This run uses the ASAP7 PDK with modified .lib files. The gates' delay, capacitance and power values were changed, so the results differ from those of the original ASAP7. The other PDK files (.lef, .gds, wire RC) are unchanged.

### src/rtl/cbfp1_seq_ctrl_pkg.sv
// cbfp1_seq_ctrl_pkg: shared state encoding and frame geometry for the cbfp1 sequencer.
package cbfp1_seq_ctrl_pkg;

    typedef enum logic [2:0] {
        S_IDLE,
        S_ARMED,
        S_RUN,
        S_DRAIN,
        S_DONE
    } state_t;

    localparam int BEATS  = 32;
    localparam int BEAT_W = $clog2(BEATS);

endpackage

### src/rtl/cbfp1_seq_ctrl_if.sv
// cbfp1_seq_ctrl_if: control, upstream and cbfp1-side handshake bundle of the sequencer.
interface cbfp1_seq_ctrl_if #(
    parameter int FRM_W = 8,
    parameter int BEATS = cbfp1_seq_ctrl_pkg::BEATS
);
    localparam int BW = $clog2(BEATS);

    logic             start;
    logic [FRM_W-1:0] frames_req;
    logic             abort;
    logic             up_valid;
    logic             cbfp_valid_in;
    logic             cbfp_valid_out;
    logic [BW-1:0]    beat_idx;
    logic             sof;
    logic             eof;
    logic [FRM_W-1:0] frame_cnt;
    logic             busy;
    logic             done;
    logic             err_gap;

    modport master (
        output start, frames_req, abort, up_valid, cbfp_valid_out,
        input  cbfp_valid_in, beat_idx, sof, eof, frame_cnt, busy, done, err_gap
    );

    modport slave (
        input  start, frames_req, abort, up_valid, cbfp_valid_out,
        output cbfp_valid_in, beat_idx, sof, eof, frame_cnt, busy, done, err_gap
    );

endinterface

### src/rtl/cbfp1_beat_cnt.sv
// cbfp1_beat_cnt: beat counter 0..BEATS-1 with a same-cycle wrap pulse on the last counted beat.
module cbfp1_beat_cnt #(
    parameter int BEATS = cbfp1_seq_ctrl_pkg::BEATS
) (
    input  logic                     clk,
    input  logic                     rst,
    input  logic                     i_clr,
    input  logic                     i_en,
    output logic [$clog2(BEATS)-1:0] o_cnt,
    output logic                     o_wrap
);
    localparam int W = $clog2(BEATS);

    logic [W-1:0] r_cnt;

    assign o_wrap = i_en & (r_cnt == W'(BEATS - 1));
    assign o_cnt  = r_cnt;

    always_ff @(posedge clk) begin
        if (rst || i_clr)
            r_cnt <= '0;
        else if (i_en)
            r_cnt <= o_wrap ? '0 : r_cnt + 1'b1;
    end

endmodule

### src/rtl/cbfp1_seq_ctrl.sv
// cbfp1_seq_ctrl: frame sequencer gating upstream beats into cbfp1 and tracking frames at its output.
module cbfp1_seq_ctrl
    import cbfp1_seq_ctrl_pkg::*;
#(
    parameter int NCHAN  = 16,
    parameter int BEATS  = cbfp1_seq_ctrl_pkg::BEATS,
    parameter int FRM_W  = 8,
    parameter int INFL_W = 6
) (
    input logic                clk,
    input logic                rst,
    cbfp1_seq_ctrl_if.slave    bus
);
    localparam int BW = $clog2(BEATS);

    if (NCHAN < 1 || INFL_W < 1 || FRM_W < 1 || BEATS < 2) begin : g_bad_cfg
        $error("cbfp1_seq_ctrl: invalid parameter set");
    end

    state_t            r_state;
    logic [FRM_W-1:0]  r_frames;
    logic [FRM_W-1:0]  r_in_frm;
    logic [FRM_W-1:0]  r_frame_cnt;
    logic [INFL_W-1:0] r_infl;
    logic              r_abort_pend;
    logic              r_err_gap;
    logic              r_done;

    logic              w_start;
    logic              w_vin;
    logic              w_vout;
    logic              w_in_wrap;
    logic              w_out_wrap;
    logic              w_last;
    logic              w_infl_zero;
    logic              w_gap;
    logic [BW-1:0]     w_in_beat;
    logic [BW-1:0]     w_out_beat;

    assign w_start     = bus.start & (r_state == S_IDLE);
    assign w_vin       = bus.up_valid & ((r_state == S_ARMED) | (r_state == S_RUN));
    assign w_vout      = bus.cbfp_valid_out;
    assign w_infl_zero = (r_infl == '0);
    assign w_gap       = (r_state == S_RUN) & (w_in_beat != '0) & ~bus.up_valid;
    // Last beat of the run: requested frame count reached, or an abort is (or becomes) pending.
    assign w_last      = w_in_wrap & (((r_frames != '0) & (FRM_W'(r_in_frm + 1'b1) == r_frames))
                                      | r_abort_pend | bus.abort);

    cbfp1_beat_cnt #(.BEATS(BEATS)) u_in_cnt (
        .clk    (clk),
        .rst    (rst),
        .i_clr  (w_start),
        .i_en   (w_vin),
        .o_cnt  (w_in_beat),
        .o_wrap (w_in_wrap)
    );

    cbfp1_beat_cnt #(.BEATS(BEATS)) u_out_cnt (
        .clk    (clk),
        .rst    (rst),
        .i_clr  (w_start),
        .i_en   (w_vout),
        .o_cnt  (w_out_beat),
        .o_wrap (w_out_wrap)
    );

    always_ff @(posedge clk) begin
        if (rst) begin
            r_state      <= S_IDLE;
            r_frames     <= '0;
            r_in_frm     <= '0;
            r_frame_cnt  <= '0;
            r_infl       <= '0;
            r_abort_pend <= 1'b0;
            r_err_gap    <= 1'b0;
            r_done       <= 1'b0;
        end else if (w_start) begin
            r_state      <= S_ARMED;
            r_frames     <= bus.frames_req;
            r_in_frm     <= '0;
            r_frame_cnt  <= '0;
            r_infl       <= '0;
            r_abort_pend <= 1'b0;
            r_err_gap    <= 1'b0;
            r_done       <= 1'b0;
        end else begin
            r_done <= 1'b0;
            if (w_in_wrap)
                r_in_frm <= r_in_frm + 1'b1;
            if (w_out_wrap)
                r_frame_cnt <= r_frame_cnt + 1'b1;
            // An output beat with nothing in flight is an error, never an underflow.
            r_infl <= r_infl + INFL_W'(w_vin) - INFL_W'(w_vout & ~w_infl_zero);
            if ((w_vout & w_infl_zero) | w_gap)
                r_err_gap <= 1'b1;
            case (r_state)
                S_ARMED: begin
                    if (bus.abort)
                        r_state <= S_DRAIN;
                    else if (bus.up_valid)
                        r_state <= S_RUN;
                end
                S_RUN: begin
                    if (w_last) begin
                        r_state      <= S_DRAIN;
                        r_abort_pend <= 1'b0;
                    end else if (bus.abort) begin
                        r_abort_pend <= 1'b1;
                    end
                end
                S_DRAIN: begin
                    if (w_infl_zero && !w_vout) begin
                        r_state <= S_DONE;
                        r_done  <= 1'b1;
                    end
                end
                S_DONE:  r_state <= S_IDLE;
                default: r_state <= S_IDLE;
            endcase
        end
    end

    assign bus.cbfp_valid_in = w_vin;
    assign bus.beat_idx      = w_out_beat;
    assign bus.sof           = w_vout & (w_out_beat == '0);
    assign bus.eof           = w_out_wrap;
    assign bus.frame_cnt     = r_frame_cnt;
    assign bus.busy          = (r_state != S_IDLE);
    assign bus.done          = r_done;
    assign bus.err_gap       = r_err_gap;

endmodule

### src/flat_wrapper.sv
// flat-port wrapper written by rule: the top's interface ports become plain ports
module cbfp1_seq_ctrl_flat import cbfp1_seq_ctrl_pkg::*;
#(
    parameter int NCHAN  = 16,
    parameter int BEATS  = cbfp1_seq_ctrl_pkg::BEATS,
    parameter int FRM_W  = 8,
    parameter int INFL_W = 6
)
  (clk, rst, bus_start, bus_frames_req, bus_abort, bus_up_valid, bus_cbfp_valid_out, bus_cbfp_valid_in, bus_beat_idx, bus_sof, bus_eof, bus_frame_cnt, bus_busy, bus_done, bus_err_gap);
  cbfp1_seq_ctrl_if #(.FRM_W(FRM_W), .BEATS(BEATS)) bus_i ();
  input logic clk;
  input logic rst;
  input wire logic [$bits(bus_i.start)-1:0] bus_start;
  input wire logic [$bits(bus_i.frames_req)-1:0] bus_frames_req;
  input wire logic [$bits(bus_i.abort)-1:0] bus_abort;
  input wire logic [$bits(bus_i.up_valid)-1:0] bus_up_valid;
  input wire logic [$bits(bus_i.cbfp_valid_out)-1:0] bus_cbfp_valid_out;
  output wire logic [$bits(bus_i.cbfp_valid_in)-1:0] bus_cbfp_valid_in;
  output wire logic [$bits(bus_i.beat_idx)-1:0] bus_beat_idx;
  output wire logic [$bits(bus_i.sof)-1:0] bus_sof;
  output wire logic [$bits(bus_i.eof)-1:0] bus_eof;
  output wire logic [$bits(bus_i.frame_cnt)-1:0] bus_frame_cnt;
  output wire logic [$bits(bus_i.busy)-1:0] bus_busy;
  output wire logic [$bits(bus_i.done)-1:0] bus_done;
  output wire logic [$bits(bus_i.err_gap)-1:0] bus_err_gap;
  assign bus_i.start = bus_start;
  assign bus_i.frames_req = bus_frames_req;
  assign bus_i.abort = bus_abort;
  assign bus_i.up_valid = bus_up_valid;
  assign bus_i.cbfp_valid_out = bus_cbfp_valid_out;
  assign bus_cbfp_valid_in = bus_i.cbfp_valid_in;
  assign bus_beat_idx = bus_i.beat_idx;
  assign bus_sof = bus_i.sof;
  assign bus_eof = bus_i.eof;
  assign bus_frame_cnt = bus_i.frame_cnt;
  assign bus_busy = bus_i.busy;
  assign bus_done = bus_i.done;
  assign bus_err_gap = bus_i.err_gap;
  cbfp1_seq_ctrl #(.NCHAN(NCHAN), .BEATS(BEATS), .FRM_W(FRM_W), .INFL_W(INFL_W)) u_core (.clk(clk), .rst(rst), .bus(bus_i));
endmodule
### config.mk
export PLATFORM = asap7
export DESIGN_NAME = cbfp1_seq_ctrl_flat
export DESIGN_NICKNAME = d
export VERILOG_FILES = /design/src/rtl/cbfp1_seq_ctrl_pkg.sv /design/src/rtl/cbfp1_seq_ctrl_if.sv /design/src/rtl/cbfp1_beat_cnt.sv /design/src/rtl/cbfp1_seq_ctrl.sv /design/src/flat_wrapper.sv
export SDC_FILE = /design/constraint.sdc
export NUM_CORES = 1
export LEC_CHECK = 0
export BUFFER_PORTS_ARGS = -buffer_cell BUFx3_ASAP7_75t_R
export CAP_MARGIN = 10
export CORE_MARGIN = 1
export CORE_UTILIZATION = 30
export CORNER = WC
export CTS_BUF_LIST = BUFx8_ASAP7_75t_R
export DETAILED_ROUTE_END_ITERATION = 8
export MAX_ROUTING_LAYER = M5
export PLACE_DENSITY = 0.5
export SLEW_MARGIN = 5
export SYNTH_ARGS = -nofsm -noshare
export SYNTH_HDL_FRONTEND = slang
export SYNTH_HIERARCHICAL = 1
export SYNTH_MINIMUM_KEEP_SIZE = 0
export SYNTH_SLANG_ARGS = --single-unit
export WC_NLDM_LIB_FILES = /design/modified/asap7sc7p5t_AO_RVT_SS_nldm_211120.lib /design/modified/asap7sc7p5t_INVBUF_RVT_SS_nldm_220122.lib /design/modified/asap7sc7p5t_OA_RVT_SS_nldm_211120.lib /design/modified/asap7sc7p5t_SIMPLE_RVT_SS_nldm_211120.lib /design/modified/asap7sc7p5t_SEQ_RVT_SS_nldm_220123.lib
### constraint.sdc
# times in ps, capacitances in fF
create_clock -name clk -period 460 [get_ports clk]
set_input_delay 23 -clock clk [delete_from_list [all_inputs] [get_ports clk]]
set_output_delay 23 -clock clk [all_outputs]
set_load 1 [all_outputs]
### asap7_excerpts/config.mk
# From asap7/config.mk (excerpt)
# A value set with ?= is a default, which the design's own settings replace.
export DONT_USE_CELLS          = *x1p*_ASAP7* *xp*_ASAP7*
export DONT_USE_CELLS          += SDF* ICG*
export PLACE_DENSITY ?= 0.60
export MIN_ROUTING_LAYER       ?= M2
export MIN_CLK_ROUTING_LAYER   ?= M4
export MAX_ROUTING_LAYER       ?= M7
### asap7_excerpts/tech.lef
# From asap7/lef/asap7_tech_1x_201209.lef (excerpt)
LAYER M1
  TYPE ROUTING ;
  DIRECTION VERTICAL ;
  PITCH 0.036 ;
  WIDTH 0.018 ;
END M1
LAYER M2
  TYPE ROUTING ;
  DIRECTION HORIZONTAL ;
  WIDTH 0.018 ;
  PITCH 0.045 0.036 ;
END M2
LAYER M3
  TYPE ROUTING ;
  DIRECTION VERTICAL ;
  PITCH 0.036 ;
  WIDTH 0.018 ;
END M3
LAYER M4
  TYPE ROUTING ;
  DIRECTION HORIZONTAL ;
  PITCH 0.048 ;
  WIDTH 0.024 ;
END M4
LAYER M5
  TYPE ROUTING ;
  DIRECTION VERTICAL ;
  PITCH 0.048 ;
  WIDTH 0.024 ;
END M5
LAYER M6
  TYPE ROUTING ;
  DIRECTION HORIZONTAL ;
  PITCH 0.064 ;
  WIDTH 0.032 ;
END M6
LAYER M7
  TYPE ROUTING ;
  DIRECTION VERTICAL ;
  PITCH 0.064 ;
  WIDTH 0.032 ;
  TYPE ROUTING ;
  DIRECTION VERTICAL ;
END M7
# From asap7/lef/asap7sc7p5t_28_R_1x_220121a.lef (excerpt)
SITE asap7sc7p5t
  CLASS CORE ;
  SIZE 0.054 BY 0.270 ;
END asap7sc7p5t
### asap7_excerpts/setRC.tcl
# From asap7/setRC.tcl (excerpt)
# kohm/um and fF/um, for estimates until the routed wires are extracted.
set_layer_rc -layer M2 -resistance 4.62311E-02 -capacitance 1.84542E-01
set_layer_rc -layer M3 -resistance 3.63251E-02 -capacitance 1.53955E-01
set_layer_rc -layer M4 -resistance 2.03083E-02 -capacitance 1.89434E-01
set_layer_rc -layer M5 -resistance 1.93005E-02 -capacitance 1.71593E-01
set_layer_rc -layer M6 -resistance 1.18619E-02 -capacitance 1.76146E-01
set_layer_rc -layer M7 -resistance 1.25311E-02 -capacitance 1.47030E-01
set_wire_rc -signal -resistance 3.23151E-02 -capacitance 1.73323E-01
set_wire_rc -clock -resistance 5.13971E-02 -capacitance 1.44549E-01
### asap7_excerpts/modified/cells.lib
/* modified .lib (not the original values) */
/* Excerpt of the modified library that the flow read. It holds, for a selection of cell families,
   the type with the most total area after synthesis (run 1). Some cells of the worst setup path
   after synthesis (run 1) are included. Delay tables are given for some arcs of that path, cut to
   the rows and columns near its slews and loads. Where several tables fit an arc's edges, the
   slowest sets its delay; tables that set no delay on this path are left out. The other tables are
   samples, cut to their first index points. All files have the units and conditions of the first.
   Everything else is left out. */
/* /design/modified/asap7sc7p5t_AO_RVT_SS_nldm_211120.lib (modified) */
library (asap7sc7p5t_AO_RVT_SS_nldm_211120) {
  delay_model : table_lookup;
  capacitive_load_unit (1,ff);
  leakage_power_unit : "1pW";
  time_unit : "1ps";
  voltage_unit : "1V";
  input_threshold_pct_fall : 50;
  input_threshold_pct_rise : 50;
  nom_voltage : 0.63;
  output_threshold_pct_fall : 50;
  output_threshold_pct_rise : 50;
  slew_lower_threshold_pct_fall : 10;
  slew_lower_threshold_pct_rise : 10;
  slew_upper_threshold_pct_fall : 90;
  slew_upper_threshold_pct_rise : 90;
  lu_table_template (delay_template_7x7_x1) {
    variable_1 : input_net_transition;
    variable_2 : total_output_net_capacitance;
  }
  cell (AO21x1_ASAP7_75t_R) {
    area : 0.08748;
    leakage_power () {
      value : 1324.32;
    }
    pin (Y) {
      direction : output;
      function : "(A1 * A2) + (B)";
      max_capacitance : 46.08;
      timing () {
        related_pin : "A1";
        timing_sense : positive_unate;
        timing_type : combinational;
        cell_rise (delay_template_7x7_x1) {
          index_1 ("5, 10");
          index_2 ("0.72, 1.44, 2.88");
          values ( \
            "28.9459, 35.1054, 46.4535", \
            "30.4271, 36.5903, 47.9368" \
          );
        }
      }
    }
    pin (A1) {
      direction : input;
      capacitance : 0.411605;
    }
    pin (A2) {
      direction : input;
      capacitance : 0.422602;
    }
    pin (B) {
      direction : input;
      capacitance : 0.423313;
    }
  }
}
/* /design/modified/asap7sc7p5t_INVBUF_RVT_SS_nldm_220122.lib (modified) */
library (asap7sc7p5t_INVBUF_RVT_SS_nldm_211120) {
  lu_table_template (delay_template_7x7_x1) {
    variable_1 : input_net_transition;
    variable_2 : total_output_net_capacitance;
  }
  cell (BUFx2_ASAP7_75t_R) {
    area : 0.0729;
    leakage_power () {
      value : 1131.54;
    }
    pin (Y) {
      direction : output;
      function : "A";
      max_capacitance : 92.16;
      timing () {
        related_pin : "A";
        timing_sense : positive_unate;
        timing_type : combinational;
        cell_rise (delay_template_7x7_x1) {
          index_1 ("5, 10");
          index_2 ("1.44, 2.88");
          values ( \
            "19.0375, 23.1697", \
            "20.5173, 24.668" \
          );
        }
      }
    }
    pin (A) {
      direction : input;
      capacitance : 0.46598;
    }
  }
  cell (INVx1_ASAP7_75t_R) {
    area : 0.04374;
    leakage_power () {
      value : 763.731;
    }
    pin (Y) {
      direction : output;
      function : "!A";
      max_capacitance : 46.08;
    }
    pin (A) {
      direction : input;
      capacitance : 0.451437;
    }
  }
  cell (INVx2_ASAP7_75t_R) {
    area : 0.05832;
    pin (Y) {
      direction : output;
      function : "!A";
      max_capacitance : 92.16;
      timing () {
        related_pin : "A";
        timing_sense : negative_unate;
        timing_type : combinational;
        cell_rise (delay_template_7x7_x1) {
          index_1 ("20, 40");
          index_2 ("2.88, 5.76");
          values ( \
            "19.9704, 29.5288", \
            "26.8242, 37.2494" \
          );
        }
      }
    }
    pin (A) {
      direction : input;
      capacitance : 0.865301;
    }
  }
}
/* /design/modified/asap7sc7p5t_OA_RVT_SS_nldm_211120.lib (modified) */
library (asap7sc7p5t_OA_RVT_SS_nldm_211120) {
  lu_table_template (delay_template_7x7_x1) {
    variable_1 : input_net_transition;
    variable_2 : total_output_net_capacitance;
  }
  cell (OA211x2_ASAP7_75t_R) {
    area : 0.11664;
    leakage_power () {
      value : 1481.52;
    }
    pin (Y) {
      direction : output;
      function : "(A1 * B * C) + (A2 * B * C)";
      max_capacitance : 92.16;
      timing () {
        related_pin : "A1";
        timing_sense : positive_unate;
        timing_type : combinational;
        cell_rise (delay_template_7x7_x1) {
          index_1 ("5, 10");
          index_2 ("1.44, 2.88, 5.76");
          values ( \
            "27.2404, 31.938, 39.8015", \
            "28.2394, 32.9255, 40.7985" \
          );
        }
      }
    }
    pin (A1) {
      direction : input;
      capacitance : 0.434417;
    }
    pin (A2) {
      direction : input;
      capacitance : 0.462147;
    }
    pin (B) {
      direction : input;
      capacitance : 0.350344;
    }
    pin (C) {
      direction : input;
      capacitance : 0.36015;
    }
  }
}
/* /design/modified/asap7sc7p5t_SIMPLE_RVT_SS_nldm_211120.lib (modified) */
library (asap7sc7p5t_SIMPLE_RVT_SS_nldm_211120) {
  lu_table_template (delay_template_7x7_x1) {
    variable_1 : input_net_transition;
    variable_2 : total_output_net_capacitance;
  }
  power_lut_template (power_template_7x7_x1) {
    variable_1 : input_transition_time;
    variable_2 : total_output_net_capacitance;
  }
  cell (AND2x2_ASAP7_75t_R) {
    area : 0.08748;
    pin (Y) {
      direction : output;
      function : "(A * B)";
      max_capacitance : 92.16;
      timing () {
        related_pin : "B";
        timing_sense : positive_unate;
        timing_type : combinational;
        cell_rise (delay_template_7x7_x1) {
          index_1 ("10, 20");
          index_2 ("1.44, 2.88, 5.76");
          values ( \
            "27.8637, 33.2048, 42.5862", \
            "30.8907, 36.2172, 45.6314" \
          );
        }
      }
    }
    pin (A) {
      direction : input;
      capacitance : 0.425121;
    }
    pin (B) {
      direction : input;
      capacitance : 0.465869;
    }
  }
  cell (AND3x1_ASAP7_75t_R) {
    area : 0.08748;
    leakage_power () {
      value : 1568.11;
    }
    pin (Y) {
      direction : output;
      function : "(A * B * C)";
      max_capacitance : 46.08;
      internal_power () {
        related_pin : "C";
        rise_power (power_template_7x7_x1) {
          index_1 ("5, 10");
          index_2 ("0.72, 1.44");
          values ( \
            "0.0702708, 0.0728821", \
            "0.0685938, 0.071147" \
          );
        }
      }
    }
    pin (A) {
      direction : input;
      capacitance : 0.521235;
    }
    pin (B) {
      direction : input;
      capacitance : 0.485576;
    }
    pin (C) {
      direction : input;
      capacitance : 0.484826;
    }
  }
  cell (FAx1_ASAP7_75t_R) {
    area : 0.20412;
    leakage_power () {
      value : 1810.66;
    }
    pin (CON) {
      direction : output;
      function : "(!A * !B) + (!A * !CI) + (!B * !CI)";
      max_capacitance : 46.08;
      timing () {
        related_pin : "A";
        timing_sense : negative_unate;
        timing_type : combinational;
        cell_rise (delay_template_7x7_x1) {
          index_1 ("5, 10");
          index_2 ("0.72, 1.44, 2.88");
          values ( \
            "36.5704, 48.2696, 71.4715", \
            "38.7066, 50.4416, 73.699" \
          );
        }
      }
    }
    pin (SN) {
      direction : output;
      function : "(A * B * !CI) + (A * !B * CI) + (!A * B * CI) + (!A * !B * !CI)";
      max_capacitance : 46.08;
    }
    pin (A) {
      direction : input;
      capacitance : 1.34514;
    }
    pin (B) {
      direction : input;
      capacitance : 1.47182;
    }
    pin (CI) {
      direction : input;
      capacitance : 1.11688;
    }
  }
  cell (NAND2x1_ASAP7_75t_R) {
    area : 0.08748;
    leakage_power () {
      value : 1244.28;
    }
    pin (Y) {
      direction : output;
      function : "(!A) + (!B)";
      max_capacitance : 46.08;
    }
    pin (A) {
      direction : input;
      capacitance : 0.786164;
    }
    pin (B) {
      direction : input;
      capacitance : 0.785777;
    }
  }
  cell (NAND3x1_ASAP7_75t_R) {
    area : 0.16038;
    pin (Y) {
      direction : output;
      function : "(!A) + (!B) + (!C)";
      max_capacitance : 46.08;
      timing () {
        related_pin : "C";
        timing_sense : negative_unate;
        timing_type : combinational;
        cell_fall (delay_template_7x7_x1) {
          index_1 ("10, 20, 40");
          index_2 ("1.44, 2.88");
          values ( \
            "20, 27.2174", \
            "22.9289, 30.1748", \
            "27.2972, 35.0816" \
          );
        }
      }
    }
    pin (A) {
      direction : input;
      capacitance : 1.0245;
    }
    pin (B) {
      direction : input;
      capacitance : 0.995444;
    }
    pin (C) {
      direction : input;
      capacitance : 0.951388;
    }
  }
  cell (NOR2x1_ASAP7_75t_R) {
    area : 0.08748;
    leakage_power () {
      value : 879.144;
    }
    pin (Y) {
      direction : output;
      function : "(!A * !B)";
      max_capacitance : 46.08;
      timing () {
        related_pin : "B";
        timing_sense : negative_unate;
        timing_type : combinational;
        cell_rise (delay_template_7x7_x1) {
          index_1 ("40, 80, 160");
          index_2 ("1.44, 2.88, 5.76");
          values ( \
            "24.9816, 34.3731, 51.4439", \
            "31.4271, 44.1397, 63.5411", \
            "39.3618, 56.303, 82.0566" \
          );
        }
      }
    }
    pin (A) {
      direction : input;
      capacitance : 0.648741;
    }
    pin (B) {
      direction : input;
      capacitance : 0.659401;
    }
  }
  cell (OR3x1_ASAP7_75t_R) {
    area : 0.08748;
    leakage_power () {
      value : 1033.5;
    }
    pin (Y) {
      direction : output;
      function : "(A) + (B) + (C)";
      max_capacitance : 46.08;
    }
    pin (A) {
      direction : input;
      capacitance : 0.516228;
    }
    pin (B) {
      direction : input;
      capacitance : 0.480249;
    }
    pin (C) {
      direction : input;
      capacitance : 0.480739;
    }
  }
  cell (OR5x1_ASAP7_75t_R) {
    area : 0.11664;
    pin (Y) {
      direction : output;
      function : "(A) + (B) + (C) + (D) + (E)";
      max_capacitance : 46.08;
      timing () {
        related_pin : "A";
        timing_sense : positive_unate;
        timing_type : combinational;
        cell_fall (delay_template_7x7_x1) {
          index_1 ("20, 40");
          index_2 ("1.44, 2.88");
          values ( \
            "63.1398, 73.5674", \
            "67.0218, 77.4318" \
          );
        }
      }
    }
    pin (A) {
      direction : input;
      capacitance : 0.454075;
    }
    pin (B) {
      direction : input;
      capacitance : 0.408655;
    }
    pin (C) {
      direction : input;
      capacitance : 0.407202;
    }
    pin (D) {
      direction : input;
      capacitance : 0.408406;
    }
    pin (E) {
      direction : input;
      capacitance : 0.44337;
    }
  }
  cell (XNOR2x2_ASAP7_75t_R) {
    area : 0.16038;
    leakage_power () {
      value : 2755.17;
    }
    pin (Y) {
      direction : output;
      function : "(A * B) + (!A * !B)";
      max_capacitance : 92.16;
      internal_power () {
        related_pin : "B";
        when : "!A";
        rise_power (power_template_7x7_x1) {
          index_1 ("5, 10, 20");
          index_2 ("1.44, 2.88");
          values ( \
            "0.337792, 0.342612", \
            "0.334701, 0.339419", \
            "0.331652, 0.336398" \
          );
        }
      }
    }
    pin (A) {
      direction : input;
      capacitance : 0.784906;
    }
    pin (B) {
      direction : input;
      capacitance : 0.747148;
    }
  }
  cell (XOR2x2_ASAP7_75t_R) {
    area : 0.16038;
    pin (Y) {
      direction : output;
      function : "(A * !B) + (!A * B)";
      max_capacitance : 92.16;
      timing () {
        related_pin : "B";
        timing_sense : negative_unate;
        timing_type : combinational;
        when : "A";
        cell_rise (delay_template_7x7_x1) {
          index_1 ("20, 40");
          index_2 ("1.44, 2.88");
          values ( \
            "42.6334, 47.4198", \
            "47.9466, 52.7199" \
          );
        }
      }
    }
    pin (A) {
      direction : input;
      capacitance : 0.737112;
    }
    pin (B) {
      direction : input;
      capacitance : 0.784006;
    }
  }
}
/* /design/modified/asap7sc7p5t_SEQ_RVT_SS_nldm_220123.lib (modified) */
library (asap7sc7p5t_SEQ_RVT_SS_nldm_220123) {
  lu_table_template (delay_template_7x7) {
    variable_1 : input_net_transition;
    variable_2 : total_output_net_capacitance;
  }
  power_lut_template (passive_power_template_7x1) {
    variable_1 : input_transition_time;
  }
  cell (DFFHQNx1_ASAP7_75t_R) {
    area : 0.2916;
    leakage_power () {
      value : 3903.82;
    }
    pin (QN) {
      direction : output;
      function : "IQN";
      max_capacitance : 46.08;
      timing () {
        related_pin : "CLK";
        timing_sense : non_unate;
        timing_type : rising_edge;
        cell_fall (delay_template_7x7) {
          index_1 ("5, 10");
          index_2 ("1.44, 2.88");
          values ( \
            "51.7585, 60.5207", \
            "52.9703, 61.7412" \
          );
        }
      }
    }
    pin (CLK) {
      direction : input;
      capacitance : 0.321579;
      internal_power () {
        when : "(!D * !QN)";
        fall_power (passive_power_template_7x1) {
          index_1 ("5, 10");
          values ( \
            "0.52351, 0.521071" \
          );
        }
      }
    }
    pin (D) {
      direction : input;
      capacitance : 0.377803;
    }
    ff (IQN,IQNN) {
      clocked_on : "CLK";
      next_state : "!D";
    }
  }
}
# results with the modified .lib
---- After elaboration in Yosys (flattened, before gate mapping) ----
Cells that the tools add are included.
W data, S select, Z words.
operators by class
  $add $sub $neg .......................... 6
  equality and inequality tests ........... 12
  reductions and logical operators ........ 15
  multiplexer cells ....................... 11
  order comparisons ....................... 0
  multiply operators ...................... 0
  shift operators ......................... 0
  div/mod/pow operators ................... 0
  bitwise operators ....................... 18
operators by type and width
  operator               number
  $add A8 B1 Y8 const B  2
  $mux W3                4
  $add A5 B1 Y5 const B  2
  $and A1 B1 Y1          10
  $eq A5 B5 Y1 const B   2
  $mux W5                2
  $pmux W3 S3            1
  $eq A8 B8 Y1           1
  $reduce_bool A8 Y1     1
  $add A6 B1 Y6          1
  $and A1 B6 Y6          1
  $eq A3 B2 Y1 const B   2
  $logic_not A6 Y1       1
  $ne A3 B2 Y1 const B   2
  $not A1 Y6             1
  $reduce_and A3 Y1      2
  $sub A6 B6 Y6          1
  $logic_not A5 Y1       1
  $reduce_bool A5 Y1     1
  $mux W1                4
  $ne A2 B1 Y1 const B   2
  $ne A4 B4 Y1 const B   1
  $or A1 B1 Y1           4
  $eq A3 B1 Y1 const B   1
  11 further kinds       12
storage, ports and cells
  logic and storage cells ................. 73
  bits in writable memories ............... 0
  memories kept ........................... 0
  register bits ........................... 46
  latch bits .............................. 0
  output and inout port bits .............. 19
  memory bits (read-only) ................. 0
  input port bits ......................... 14

---- Longest topological paths before layout ----
Gate-level depths: netlist (run 1).
  word-level depth ........................ 9
  depth in mapped cells ................... 11
  depth with buffers taken out ............ 11

---- By module ----
Netlist (run 1), hierarchy kept.
modules (own cells, without submodules)
  module          area an instance (um^2)  sequential area each (um^2)  cells each  instances
  cbfp1_seq_ctrl  29.175                   10.498                       228         1
  cbfp1_beat_cnt  3.222                    1.458                        26          2

---- Worst setup path before layout (run 1) ----
OpenSTA, ideal clock, no wires.
  path kind ............................... reg-to-reg
  from .................................... reg u_core.r_state[0]
  to ...................................... reg u_core.r_in_frm[7]
  path slack .............................. -45.2 ps
  library setup time ...................... 18.5 ps
  cell stages (with the launch flop) ...... 12
  required time ........................... 441.5 ps
  arrival time ............................ 486.7 ps
  buffers on the path ..................... 0
  period minus slack after synthesis ...... 505.2 ps
  path through ............................ DFFHQNx1 XOR2x2 NAND3x1 INVx2 INVx2 OR5x1 NOR2x1 INVx1 OR3x1 OR3x1 XOR2x2 AND2x2
between the ends
  longest elaborated chain between the ends .. 4
  elaborated cells between the ends (all ways) .. 8
  classes of those cells .................. eq/ne (2); bitwise (4); reduce/logical (2)
RTL lines
  what                                                 RTL line              text
  start, declared                                      cbfp1_seq_ctrl.sv:20  state_t r_state;
  start signal, assigned                               cbfp1_seq_ctrl.sv:69  r_state <= S_IDLE;
  start signal, assigned                               cbfp1_seq_ctrl.sv:78  r_state <= S_ARMED;
  start signal, assigned                               cbfp1_seq_ctrl.sv:99  r_state <= S_DRAIN;
  $eq A3 B1 Y1 / $eq A3 B2 Y1 (equally long branches)  cbfp1_seq_ctrl.sv:41  assign w_vin = bus.up_valid & ((r_state == S_ARMED) | (r_state == S_RUN));
  $or A1 B1 Y1 (*)                                     cbfp1_seq_ctrl.sv:41
  $and A1 B1 Y1 (*)                                    cbfp1_seq_ctrl.sv:41
  named net bus_cbfp_valid_in                          flat_wrapper.sv:18    output wire logic [$bits(bus_i.cbfp_valid_in)-1:0] bus_cbfp_valid_in;
  $and A1 B1 Y1 (*)                                    cbfp1_beat_cnt.sv:16  assign o_wrap = i_en & (r_cnt == W'(BEATS - 1));
  named net u_core.w_in_wrap                           cbfp1_seq_ctrl.sv:32  logic w_in_wrap;
  end signal, assigned                                 cbfp1_seq_ctrl.sv:89  r_in_frm <= r_in_frm + 1'b1;
  end, declared                                        cbfp1_seq_ctrl.sv:22  logic [FRM_W-1:0] r_in_frm;
Mark *: on every way through the listed nets, which the timed path passes. The rest lies on a longest branch.
A chain may end at the register's enable or synchronous reset.

---- Worst setup path in the final report (run 1) ----
  from .................................... reg u_core.r_state[1]
  to ...................................... reg u_core.r_in_frm[7]
between the ends
  longest elaborated chain between the ends .. 4
  elaborated cells between the ends (all ways) .. 8
  classes of those cells .................. eq/ne (2); bitwise (4); reduce/logical (2)
RTL lines
  what                                                 RTL line
  $eq A3 B1 Y1 / $eq A3 B2 Y1 (equally long branches)  cbfp1_seq_ctrl.sv:41
  $or A1 B1 Y1 (*)                                     cbfp1_seq_ctrl.sv:41
  $and A1 B1 Y1 (*)                                    cbfp1_seq_ctrl.sv:41
  $and A1 B1 Y1 (*)                                    cbfp1_beat_cnt.sv:16
  named net u_core.w_in_wrap                           cbfp1_seq_ctrl.sv:32
Marked as above.

---- Cells and area after synthesis (run 1), for the excerpt's cell types ----
cells by type
  library cell      number  total area (um^2)
  DFFHQNx1          46      13.414
  XNOR2x2           15      2.406
  AND3x1            25      2.187
  NAND2x1           19      1.662
  INVx1             37      1.618
  OR3x1             16      1.400
  XOR2x2            8       1.283
  BUFx2             14      1.021
  AND2x2            11      0.962
  OA211x2           8       0.933
  NOR2x1            8       0.700
  OR5x1             5       0.583
  AO21x1            6       0.525
  INVx2             7       0.408
  NAND3x1           2       0.321
  FAx1              1       0.204
  other types (18)  52      5.992
  all cells         280     35.619

---- Worst setup path after synthesis (run 1), arc by arc ----
OpenSTA, ideal clock, no wires.
start of the path
  path kind ............................... reg-to-reg
  clock arrival at the launching flip-flop .. 0.0 ps
arcs
  library cell  arc      transitions  input transition (ps)  fanout  output load (fF)  arc delay (ps)  arrival at the output (ps)
  DFFHQNx1      CLK->QN  rise->fall   0.0                    5       2.73              58.4            58.4
  XOR2x2        B->Y     fall->rise   35.8                   1       0.95              45.2            103.6
  NAND3x1       C->Y     rise->fall   13.5                   3       2.10              24.3            127.9
  INVx2         A->Y     fall->rise   39.0                   8       5.27              35.1            163.0
  INVx2         A->Y     rise->fall   46.1                   4       1.98              20.9            183.9
  OR5x1         A->Y     fall->fall   21.4                   4       2.72              72.7            256.6
  NOR2x1        B->Y     fall->rise   44.0                   3       1.98              29.3            285.9
  INVx1         A->Y     rise->fall   38.8                   6       3.04              33.2            319.1
  OR3x1         A->Y     fall->fall   38.7                   4       2.20              54.5            373.7
  OR3x1         C->Y     fall->fall   31.1                   2       1.25              48.8            422.4
  XOR2x2        B->Y     fall->rise   22.7                   1       0.47              40.1            462.5
  AND2x2        B->Y     rise->rise   10.8                   1       0.38              24.2            486.7
end of the path
  arrival time ............................ 486.7 ps
  required time ........................... 441.5 ps
  path slack .............................. -45.2 ps

# results with the modified .lib
==> summary.txt, run 1 <==
Logic synthesis
  – Area of the mapped netlist: 35.6 sq um
  – Yosys cell types: 34
  – Mapped Cells: 280
  – Top cells by count, synth: 46 x DFFHQNx1, 37 x INVx1, 25 x AND3x1, 19 x NAND2x1, 16 x OR3x1
  – Cell with the most instances after synthesis: DFFHQNx1
  – Sequential share of the synthesized area: 37.7%
  – Seq cells post-synth: 46
  – Post-synth ARST share: 0%
  – Syn_nets: 295
  – Share of the synthesized area in the top cell type: 37.7%
  – Main synth FF type: DFFHQNx1
  – Top post-synthesis cells by area: DFFHQNx1 38%, XNOR2x2 6.8%, AND3x1 6.1%
  – Syn Area/Cell: 0.127 sq um
  – Warnings from Yosys: 35
  – Biggest area consumer among synthesized cells: DFFHQNx1

Setup path
  – Largest stage delay, worst path: 67 ps
  – CP delay by family, top: simple AND/OR/NAND/NOR gates
  – R2r setup slk: 14 ps
  – Cells on worst reg2reg path: 11
  – Req. time, crit path: 501 ps
  – Max FO, Critical Path: 6
  – RR Endpoint: u_core/r_in_frm[7]$_SDFFE_PP0P_
  – Crit path buf inv count: 3
  – Startpoint Class: register
  – Crit path capture type: register
  – Critical path class: reg -> reg
  – R2R Path Start: u_core/r_state[1]$_SDFFE_PP0P_
  – CP Cell Sequence: XOR2x2 > NAND3x2 > INVx3 > INVx3 > OR5x1 > NOR2x1 > INVx2 > OR3x1 > OR3x1 > XOR2x2 > AND2x2
  – Worst path slowest cell: OR5x1
  – CP arrival: 487 ps

Clock network
  – TritonCTS Buffers: 5
  – H-tree levels: 2
  – CTS Buffer Depth: 2
  – Worst-path clk slew: 20 ps
  – Clock sink count: 46
  – Worst skew pair latency: 53 ps
  – Root Driver: BUFx8
  – CTS tree: built
  – Resized Gates After CTS: 0

STA
  – Fmax: 2240 MHz
  – Slew margin rel.: 68.0%
  – Min Tclk post-route: 446 ps
  – Hold Slack: 6.04 ps
  – Worst-Margin Slew: 102 ps
  – Final period utilization: 97.1%
  – Final Setup Violations: 0
  – Worst Clk Skew: 2.98 ps
  – Hold Vio Cnt, Final: 0
  – RSZ-0062 raised after global routing: false
  – Post-route setup slack: 13.6 ps
  – Pins Over Slew Limit: 0

Worst hold path
  – Hold EP: u_core/r_frames[6]$_SDFFE_PP0P_
  – Hold WC Path Type: in -> reg
  – Worst Hold Path Cells: 2
  – Hold path start: bus_frames_req[6]

Drt
  – Routed WL: 616 microns
  – # DRC: 0
  – Detail Route Antenna Nets: 0
  – Via density: 5.87
  – M4 wire len: 28 microns
  – DRT M2 WL: 271 microns
  – Initial drt markers: 54
  – Drt wl/cell: 1.53 microns
  – TritonRoute pass-1 iters: 3
  – M3 wire len: 302 microns
  – Vias: 2361

Global route
  – Gr usage total: 6.18%
  – Vias in the first global route: 2372
  – Total congestion overflow: 0
  – First-pass GRT wire length: 1050 microns
  – Largest net degree at the start of global routing: 21

Placement
  – Final GP Congestion: 0.540
  – IO Port Bufs: 32
  – Post-detail-place hpwl: 482 microns
  – Setup WS pre-CTS: 6.89 ps
  – Inst Count DP: 392

Layout
  – Area grow syn2layout: 18.9%
  – Reg area: 13.4 sq um
  – Fin cells: 402
  – Multi-input combinational cell area: 18.9 sq um
  – Share of layout cells above drive strength 1: 39.8%
  – Nets: 336
  – Fill cell count: 594
  – Antenna Cells: 0

Power and ir drop
  – Static leakage: 515 nW
  – PD cells: 7150 nW/um^2
  – Max VDD drop: 2.29 mV

Die
  – Core box area: 117 sq um
  – Io pins: 33
  – Starting Density: 30.4%
  – Die Y: 12.9 microns
  – Cell Rows: 40
  – Die footprint: 166 sq um
  – Die width: 12.9 microns

Flow run
  – Max-Cap Viols: 0

Outcome
  – Status: finished, final reports clean
## per-layer routing
layer	GRT usage (%)	vias to the layer above	share of wire (%)
M4	1.52	20	4.5
M1	-	1005	-
M6	-	0	0
M3	9.65	61	49
M2	10.7	1275	44
M5	1.22	0	2.3
M7	-	-	0
## placed cells by master, fill, tap and decap left out
master    Yosys  routed
BUFx3         1      50
DFFHQNx1     46      46
INVx1        37      36
AND3x1       25      25
NAND2x1      19      19
OR3x1        16      16
XNOR2x2      15      15
AND2x2       11      11
XOR2x2        8       8
NOR2x1        8       8
OA211x2       8       8
OAI21x1       7       7
OR4x1         7       7
OR2x2         7       7
OA21x2        7       7
INVx2         7       6
AO21x1        6       6
BUFx8         0       5
OR5x1         5       5
AND4x1        4       4
AOI21x1       3       3
INVx5         0       2
INVx3         0       2
AO22x1        2       2
AND5x1        2       2
AO221x1       2       2
AND3x2        2       2
INVx4         0       1
BUFx2        14       1
NAND3x2       0       1
NOR3x1        1       1
XNOR2x1       1       1
NAND3x1       2       1
AO32x1        1       1
AO33x2        1       1
AO31x2        1       1
AOI211x1      1       1
FAx1          1       1
## timing repair
action / CTS / global route
setup endpoints to repair: 0 / 1
setup buffers: 0 / 1
hold endpoints to repair: 2 / 0
hold buffers: 1 / 0
## sequential cells by signal (all words and copies together), names as in the netlist
name / flops
u_core/bus.done: 1
u_core/bus.frame_cnt: 8
u_core/r_frames: 8
u_core/u_out_cnt/o_cnt: 5
u_core/r_in_frm: 8
u_core/r_state: 3
u_core/bus.err_gap: 1
u_core/r_abort_pend: 1
u_core/r_infl: 6
u_core/u_in_cnt/o_cnt: 5
## worst max path at each step
| stage | start | end | slack (ps) | cells past startpoint |
|---|---|---|---|---|
| floorplan | u_core/r_state[0]$_SDFFE_PP0P_ | u_core/r_in_frm[7]$_SDFFE_PP0P_ | -29 | 11 |
| global placement | u_core/r_state[1]$_SDFFE_PP0P_ | u_core/r_in_frm[7]$_SDFFE_PP0P_ | 13 | 11 |
| detailed placement | u_core/r_state[0]$_SDFFE_PP0P_ | u_core/r_in_frm[7]$_SDFFE_PP0P_ | 7 | 11 |
| CTS | u_core/r_state[1]$_SDFFE_PP0P_ | u_core/r_in_frm[7]$_SDFFE_PP0P_ | 11 | 11 |
| global route | u_core/r_state[1]$_SDFFE_PP0P_ | u_core/r_in_frm[7]$_SDFFE_PP0P_ | 2 | 11 |
| finish | u_core/r_state[1]$_SDFFE_PP0P_ | u_core/r_in_frm[7]$_SDFFE_PP0P_ | 14 | 11 |
## cells by family after synthesis
group	count (synthesis)	share of synthesized area, %
simple gates	109	28.5
buf+inv	61	9.62
flops	46	37.7
compound gates	39	12.8
xor+xnor	24	10.8
fa+ha+maj	1	0.573
## where the power goes
| group | internal [mW] | switching [mW] | total [mW] | leakage, nW |
|---|---|---|---|---|
| logic | 0.0613 | 0.0402 | 0.102 | 352 |
| registers | 0.127 | 0.00674 | 0.134 | 148 |
| clock network | 0.0385 | 0.0284 | 0.0669 | 15.2 |
## per-stage QoR
stage / total power [mW] / setup TNS [ps] / utilization, % / instance area (sq um)
floorplan: 0.219 / -36.8 / - / 35.8
global placement: 0.239 / 0 / 35.0 / 41.0
detailed placement: 0.239 / 0 / 35.0 / 41.0
CTS: 0.305 / 0 / 36.0 / 42.3
global route: 0.313 / 0 / 36.1 / 42.3
finish: 0.303 / 0 / 36.1 / 42.3
## worst reg2reg max path, delay by kind of cell, from the launching register on
kind / cells / stage delay [ps]
xor gates and xnor gates: 2 / 87
DFF: 1 / 54
and+or+nand+nor: 6 / 241
buffers and inverters: 3 / 54
## layout make-up
cell class,instances,area share [%]
clock buffers,5,2.07
clock inverters,3,0.689
repair buffers,51,10.5
multi-input cells,173,44.7
flip-flops and latches,46,31.7
well taps,80,5.51
inverters,44,4.89
Note: power is estimated with default switching activity, not from simulation.
==> run 2: changes to the inputs <==
- GPL_TIMING_DRIVEN: unset -> 0
# results with the modified .lib
==> summary.txt, run 2 (synthesis results as in run 1) <==
Worst hold path
  – Hold path start: rst
  – Hold WC Path Type: in -> reg
  – Hold EP: u_core/r_state[2]$_SDFFE_PP0P_
  – Worst Hold Path Cells: 3

Clock network
  – CTS tree: built
  – Worst-path clk slew: 18 ps
  – TritonCTS Buffers: 5
  – Root Driver: BUFx8
  – Worst skew pair latency: 52 ps
  – Clock sink count: 46
  – H-tree levels: 2
  – CTS Buffer Depth: 2

Placement
  – Final GP Congestion: 0.532
  – Post-detail-place hpwl: 485 microns
  – IO Port Bufs: 32

Drt
  – TritonRoute pass-1 iters: 6
  – Drt wl/cell: 1.55 microns
  – Detail Route Antenna Nets: 0
  – # DRC: 0
  – Routed WL: 647 microns
  – Vias: 2390
  – Initial drt markers: 41
  – Via density: 5.73

STA
  – Min Tclk post-route: 446 ps
  – Fmax: 2240 MHz
  – RSZ-0062 raised after global routing: true
  – Hold Vio Cnt, Final: 0
  – Worst Clk Skew: 1.93 ps
  – Pins Over Slew Limit: 0
  – Worst-Margin Slew: 72.8 ps
  – Final period utilization: 97.0%
  – Final Setup Violations: 0
  – Setup TNS: 0 ps
  – Slew margin rel.: 77.3%

Layout
  – Most frequent cells in the layout: 49 x BUFx3, 46 x DFFHQNx1, 36 x INVx1
  – Commonest non-fill, non-tap cell in the layout: BUFx3
  – Share of layout cells above drive strength 1: 43.0%
  – Antenna Cells: 0
  – Area grow syn2layout: 22.9%
  – Nets: 351

Global route
  – First-pass GRT wire length: 1070 microns
  – Gr usage total: 6.50%
  – Vias in the first global route: 2355
  – Total congestion overflow: 0
  – Largest net degree at the start of global routing: 17

Die
  – Die width: 12.9 microns
  – Core box area: 117 sq um
  – Cell Rows: 40
  – Io pins: 33
  – Die footprint: 166 sq um
  – Starting Density: 30.4%
  – Die Y: 12.9 microns

Setup path
  – R2R Path Start: u_core/r_state[1]$_SDFFE_PP0P_
  – Max FO, Critical Path: 6
  – Startpoint Class: register
  – Crit path capture type: register
  – Top cell by count, worst path: INVx3
  – CP Cell Sequence: XOR2x2 > NAND3x2 > INVx4 > INVx3 > OR5x1 > NOR2x2 > INVx3 > OR3x1 > BUFx3 > OR2x2 > NAND2x1 > AND3x1
  – Worst path slowest cell: OR5x1
  – Req. time, crit path: 499 ps
  – CP arrival: 485 ps
  – R2r setup slk: 14 ps
  – RR Endpoint: u_core/r_in_frm[6]$_SDFFE_PP0P_
  – Critical path class: reg -> reg
  – Cells on worst reg2reg path: 12
  – Largest stage delay, worst path: 66 ps

Power and ir drop
  – Max VDD drop: 2.49 mV
  – Static leakage: 535 nW
  – Power Total: 0.307 mW
  – PD cells: 7020 nW/um^2

Outcome
  – Status: finished, final reports clean

Flow run
  – Max-Cap Viols: 0
## run 2: metrics by stage
step	hold slack (ps)	setup WS (ps)	utilization, %	cells	cell area [sq um]
4_1_cts	9.98	2.76	36.5	407	42.8
3_3_place_gp	49.1	-65.8	34.9	392	40.9
5_1_grt	12.3	-0.829	37.3	417	43.8
6_report	9.90	13.9	37.3	417	43.8
2_1_floorplan	21.2	-29.2	-	280	35.8
3_5_place_dp	49.3	-64.0	34.9	392	40.9
## run 2: worst max-delay path: cells and delay by family, from the launching register on
kind,cells,cell delay (ps)
AND/OR/NAND/NOR,7,248
XOR/XNOR,1,48
flip-flops,1,59
buffers and inverters,4,76
## run 2: metal layers
metal	up-vias	wire, microns	global-route usage (%)
M7	-	0	-
M6	0	0	-
M5	0	17	1.52
M4	24	30	1.71
M3	64	321	10.4
M2	1266	277	10.6
M1	1036	-	-
## run 2: timing repair
item	4_1_cts	5_1_grt
gates resized for setup	4	1
hold endpoints to repair	3	0
setup buffers	6	10
endpoints found under the setup margin	5	4
pin swaps	4	1
hold buffers	1	0
## run 2: worst max-delay path by stage
stage,to,depth (start not counted),startpoint
floorplan,u_core/r_in_frm[7]$_SDFFE_PP0P_,11,u_core/r_state[0]$_SDFFE_PP0P_
global placement,u_core/r_in_frm[7]$_SDFFE_PP0P_,11,u_core/r_state[0]$_SDFFE_PP0P_
detailed placement,u_core/r_in_frm[7]$_SDFFE_PP0P_,11,u_core/r_state[0]$_SDFFE_PP0P_
CTS,u_core/r_infl[4]$_SDFF_PP0_,12,u_core/r_infl[2]$_SDFF_PP0_
global route,u_core/r_in_frm[6]$_SDFFE_PP0P_,12,u_core/r_state[1]$_SDFFE_PP0P_
finish,u_core/r_in_frm[6]$_SDFFE_PP0P_,12,u_core/r_state[1]$_SDFFE_PP0P_
## run 2: cell type report
type / instances / area [sq um]
Sequential cell: 46 / 13.4
Timing Repair Buffer: 49 / 4.27
Buffer: 17 / 1.40
Clock inverter: 3 / 0.292
Inverter: 44 / 2.10
Fill cell: 607 / 73.5
Tap cell: 80 / 2.33
Clock buffer: 5 / 0.875
Multi-Input combinational cell: 173 / 19.1
## run 2: report_power, final
part,total [mW],internal [mW],switching (mW)
sequential,0.136,0.127,0.00858
combinational,0.105,0.0653,0.0390
clock,0.0667,0.0384,0.0283
==> run 3: changes to the inputs <==
- RECOVER_POWER: unset -> 100
# results with the modified .lib
==> summary.txt, run 3 (synthesis results as in run 1) <==
Outcome
  – Status: finished, final reports clean

Clock network
  – Clock sink count: 46
  – TritonCTS Buffers: 5
  – Worst-path clk slew: 18 ps
  – H-tree levels: 2
  – CTS tree: built
  – Root Driver: BUFx8
  – CTS Buffer Depth: 2
  – Worst skew pair latency: 52 ps

Worst hold path
  – Worst Hold Path Cells: 3
  – Hold WC Path Type: in -> reg
  – Hold EP: u_core/r_state[2]$_SDFFE_PP0P_
  – Hold path start: rst

STA
  – Final Setup Violations: 0
  – Hold Vio Cnt, Final: 0
  – Setup TNS: 0 ps
  – Fmax: 2230 MHz
  – Post-route setup slack: 12.1 ps
  – Slew margin rel.: 77.2%
  – Worst-Margin Slew: 72.8 ps
  – Final period utilization: 97.4%
  – Min Tclk post-route: 448 ps
  – Pins Over Slew Limit: 0
  – Worst Clk Skew: 1.97 ps
  – RSZ-0062 raised after global routing: true

Layout
  – Commonest non-fill, non-tap cell in the layout: DFFHQNx1
  – Fin cells: 417
  – Area grow syn2layout: 22.2%
  – Share of layout cells above drive strength 1: 42.4%
  – Most frequent cells in the layout: 46 x DFFHQNx1, 38 x INVx1, 34 x BUFx3
  – Antenna Cells: 0
  – Finished layout cell area: 43.5 sq um
  – Fill cell count: 610
  – Nets: 351

Placement
  – Placed Instance Area: 40.9 sq um
  – Post-detail-place hpwl: 485 microns
  – Inst Count DP: 392
  – Setup WS pre-CTS: -64.0 ps
  – IO Port Bufs: 32
  – Final GP Congestion: 0.532

Setup path
  – Worst setup path start: u_core/r_state[1]$_SDFFE_PP0P_
  – CP arrival: 487 ps
  – R2r setup slk: 12 ps
  – Crit path capture type: register
  – Top cell by count, worst path: INVx3
  – Largest stage delay, worst path: 66 ps
  – Cells on worst reg2reg path: 12
  – Max FO, Critical Path: 6
  – Startpoint Class: register
  – Req. time, crit path: 499 ps
  – CP Cell Sequence: XOR2x2 > NAND3x2 > INVx4 > INVx3 > OR5x1 > NOR2x2 > INVx3 > OR3x1 > BUFx3 > OR2x2 > NAND2x1 > AND3x1
  – R2R Path Start: u_core/r_state[1]$_SDFFE_PP0P_
  – RR Endpoint: u_core/r_in_frm[6]$_SDFFE_PP0P_
  – Critical path class: reg -> reg
  – Worst path slowest cell: OR5x1

Global route
  – Largest net degree at the start of global routing: 17
  – M4 usage: 1.71%
  – Total congestion overflow: 0
  – Gr usage total: 6.50%
  – Vias in the first global route: 2355
  – GR Util M3: 10.4%
  – Most used routing layer: M2
  – First-pass GRT wire length: 1070 microns
  – GR Layer Usage M2: 10.6%

Drt
  – # DRC: 0
  – Initial drt markers: 39
  – TritonRoute pass-1 iters: 4
  – Detail Route Antenna Nets: 0
  – Routed WL: 649 microns
  – Drt wl/cell: 1.56 microns
  – Vias: 2427
  – Via density: 5.82

Die
  – Die width: 12.9 microns
  – Die footprint: 166 sq um
  – Core box area: 117 sq um
  – Die Y: 12.9 microns
  – Starting Density: 30.4%
  – Io pins: 33
  – Cell Rows: 40

Power and ir drop
  – Max VDD drop: 2.49 mV
  – PD cells: 7040 nW/um^2
  – Static leakage: 524 nW

Flow run
  – Max-Cap Viols: 0
==> run 3: cell count changes in the layout (fill, tap and decap cells not counted) <==
cell   previous run  this run
INVx1            36        38
BUFx3            49        34
INVx2             5         3
BUFx2            15        30
==> run 3: layer usage <==
layer	part of all wire, %	wire (microns)
M4	4.5	29
M3	49	321
M2	43	279
M6	0	0
M7	0	0
M5	2.8	18
==> run 3: critical path, delay by kind of cell, from the launching register on <==
family / cells / cell delay (ps)
buffers and inverters: 4 / 76
and+or+nand+nor: 7 / 248
xor gates and xnor gates: 1 / 48
DFF: 1 / 59
==> run 3: area by class of cell <==
| class | instances | area (sq um) | area share (%) |
|---|---|---|---|
| flip-flops and latches | 46 | 13.4 | 30.8 |
| clock inverters | 3 | 0.292 | 0.670 |
| repair buffers | 49 | 4.05 | 9.31 |
| clock buffers | 5 | 0.875 | 2.01 |
| well taps | 80 | 2.33 | 5.36 |
| multi-input cells | 173 | 19.1 | 43.9 |
| inverters | 44 | 2.07 | 4.76 |
| plain buffers | 17 | 1.40 | 3.22 |
==> run 3: repair_timing <==
item                       4_1_cts  5_1_grt
hold buffers                     1        0
pin swaps                        4        1
setup buffers                    6       10
hold endpoints to repair         3        0
setup endpoints to repair        5        4
gates resized for setup          4        1
==> run 3: worst max path at each step <==
stage                                           end  slack (ps)
CTS                     u_core/r_infl[4]$_SDFF_PP0_           3
global placement    u_core/r_in_frm[7]$_SDFFE_PP0P_         -66
floorplan           u_core/r_in_frm[7]$_SDFFE_PP0P_         -29
detailed placement  u_core/r_in_frm[7]$_SDFFE_PP0P_         -64
finish              u_core/r_in_frm[6]$_SDFFE_PP0P_          12
global route        u_core/r_in_frm[6]$_SDFFE_PP0P_        -0.8
==> run 3: through the flow <==
| stage | power (mW) | utilization [%] | hold slack (ps) |
|---|---|---|---|
| after floorplan | 0.219 | - | 21.2 |
| after global placement | 0.234 | 34.9 | 49.1 |
| after detailed placement | 0.234 | 34.9 | 49.3 |
| after CTS | 0.304 | 36.5 | 9.98 |
| after global routing | 0.318 | 37.1 | 12.3 |
| final | 0.307 | 37.1 | 10.1 |
==> run 3: report_power, final <==
part	leakage [nW]	internal, mW	total [mW]	switching [mW]
Sequential	148	0.127	0.136	0.00856
Clock	15.2	0.0384	0.0667	0.0282
Combinational	361	0.0647	0.104	0.0389
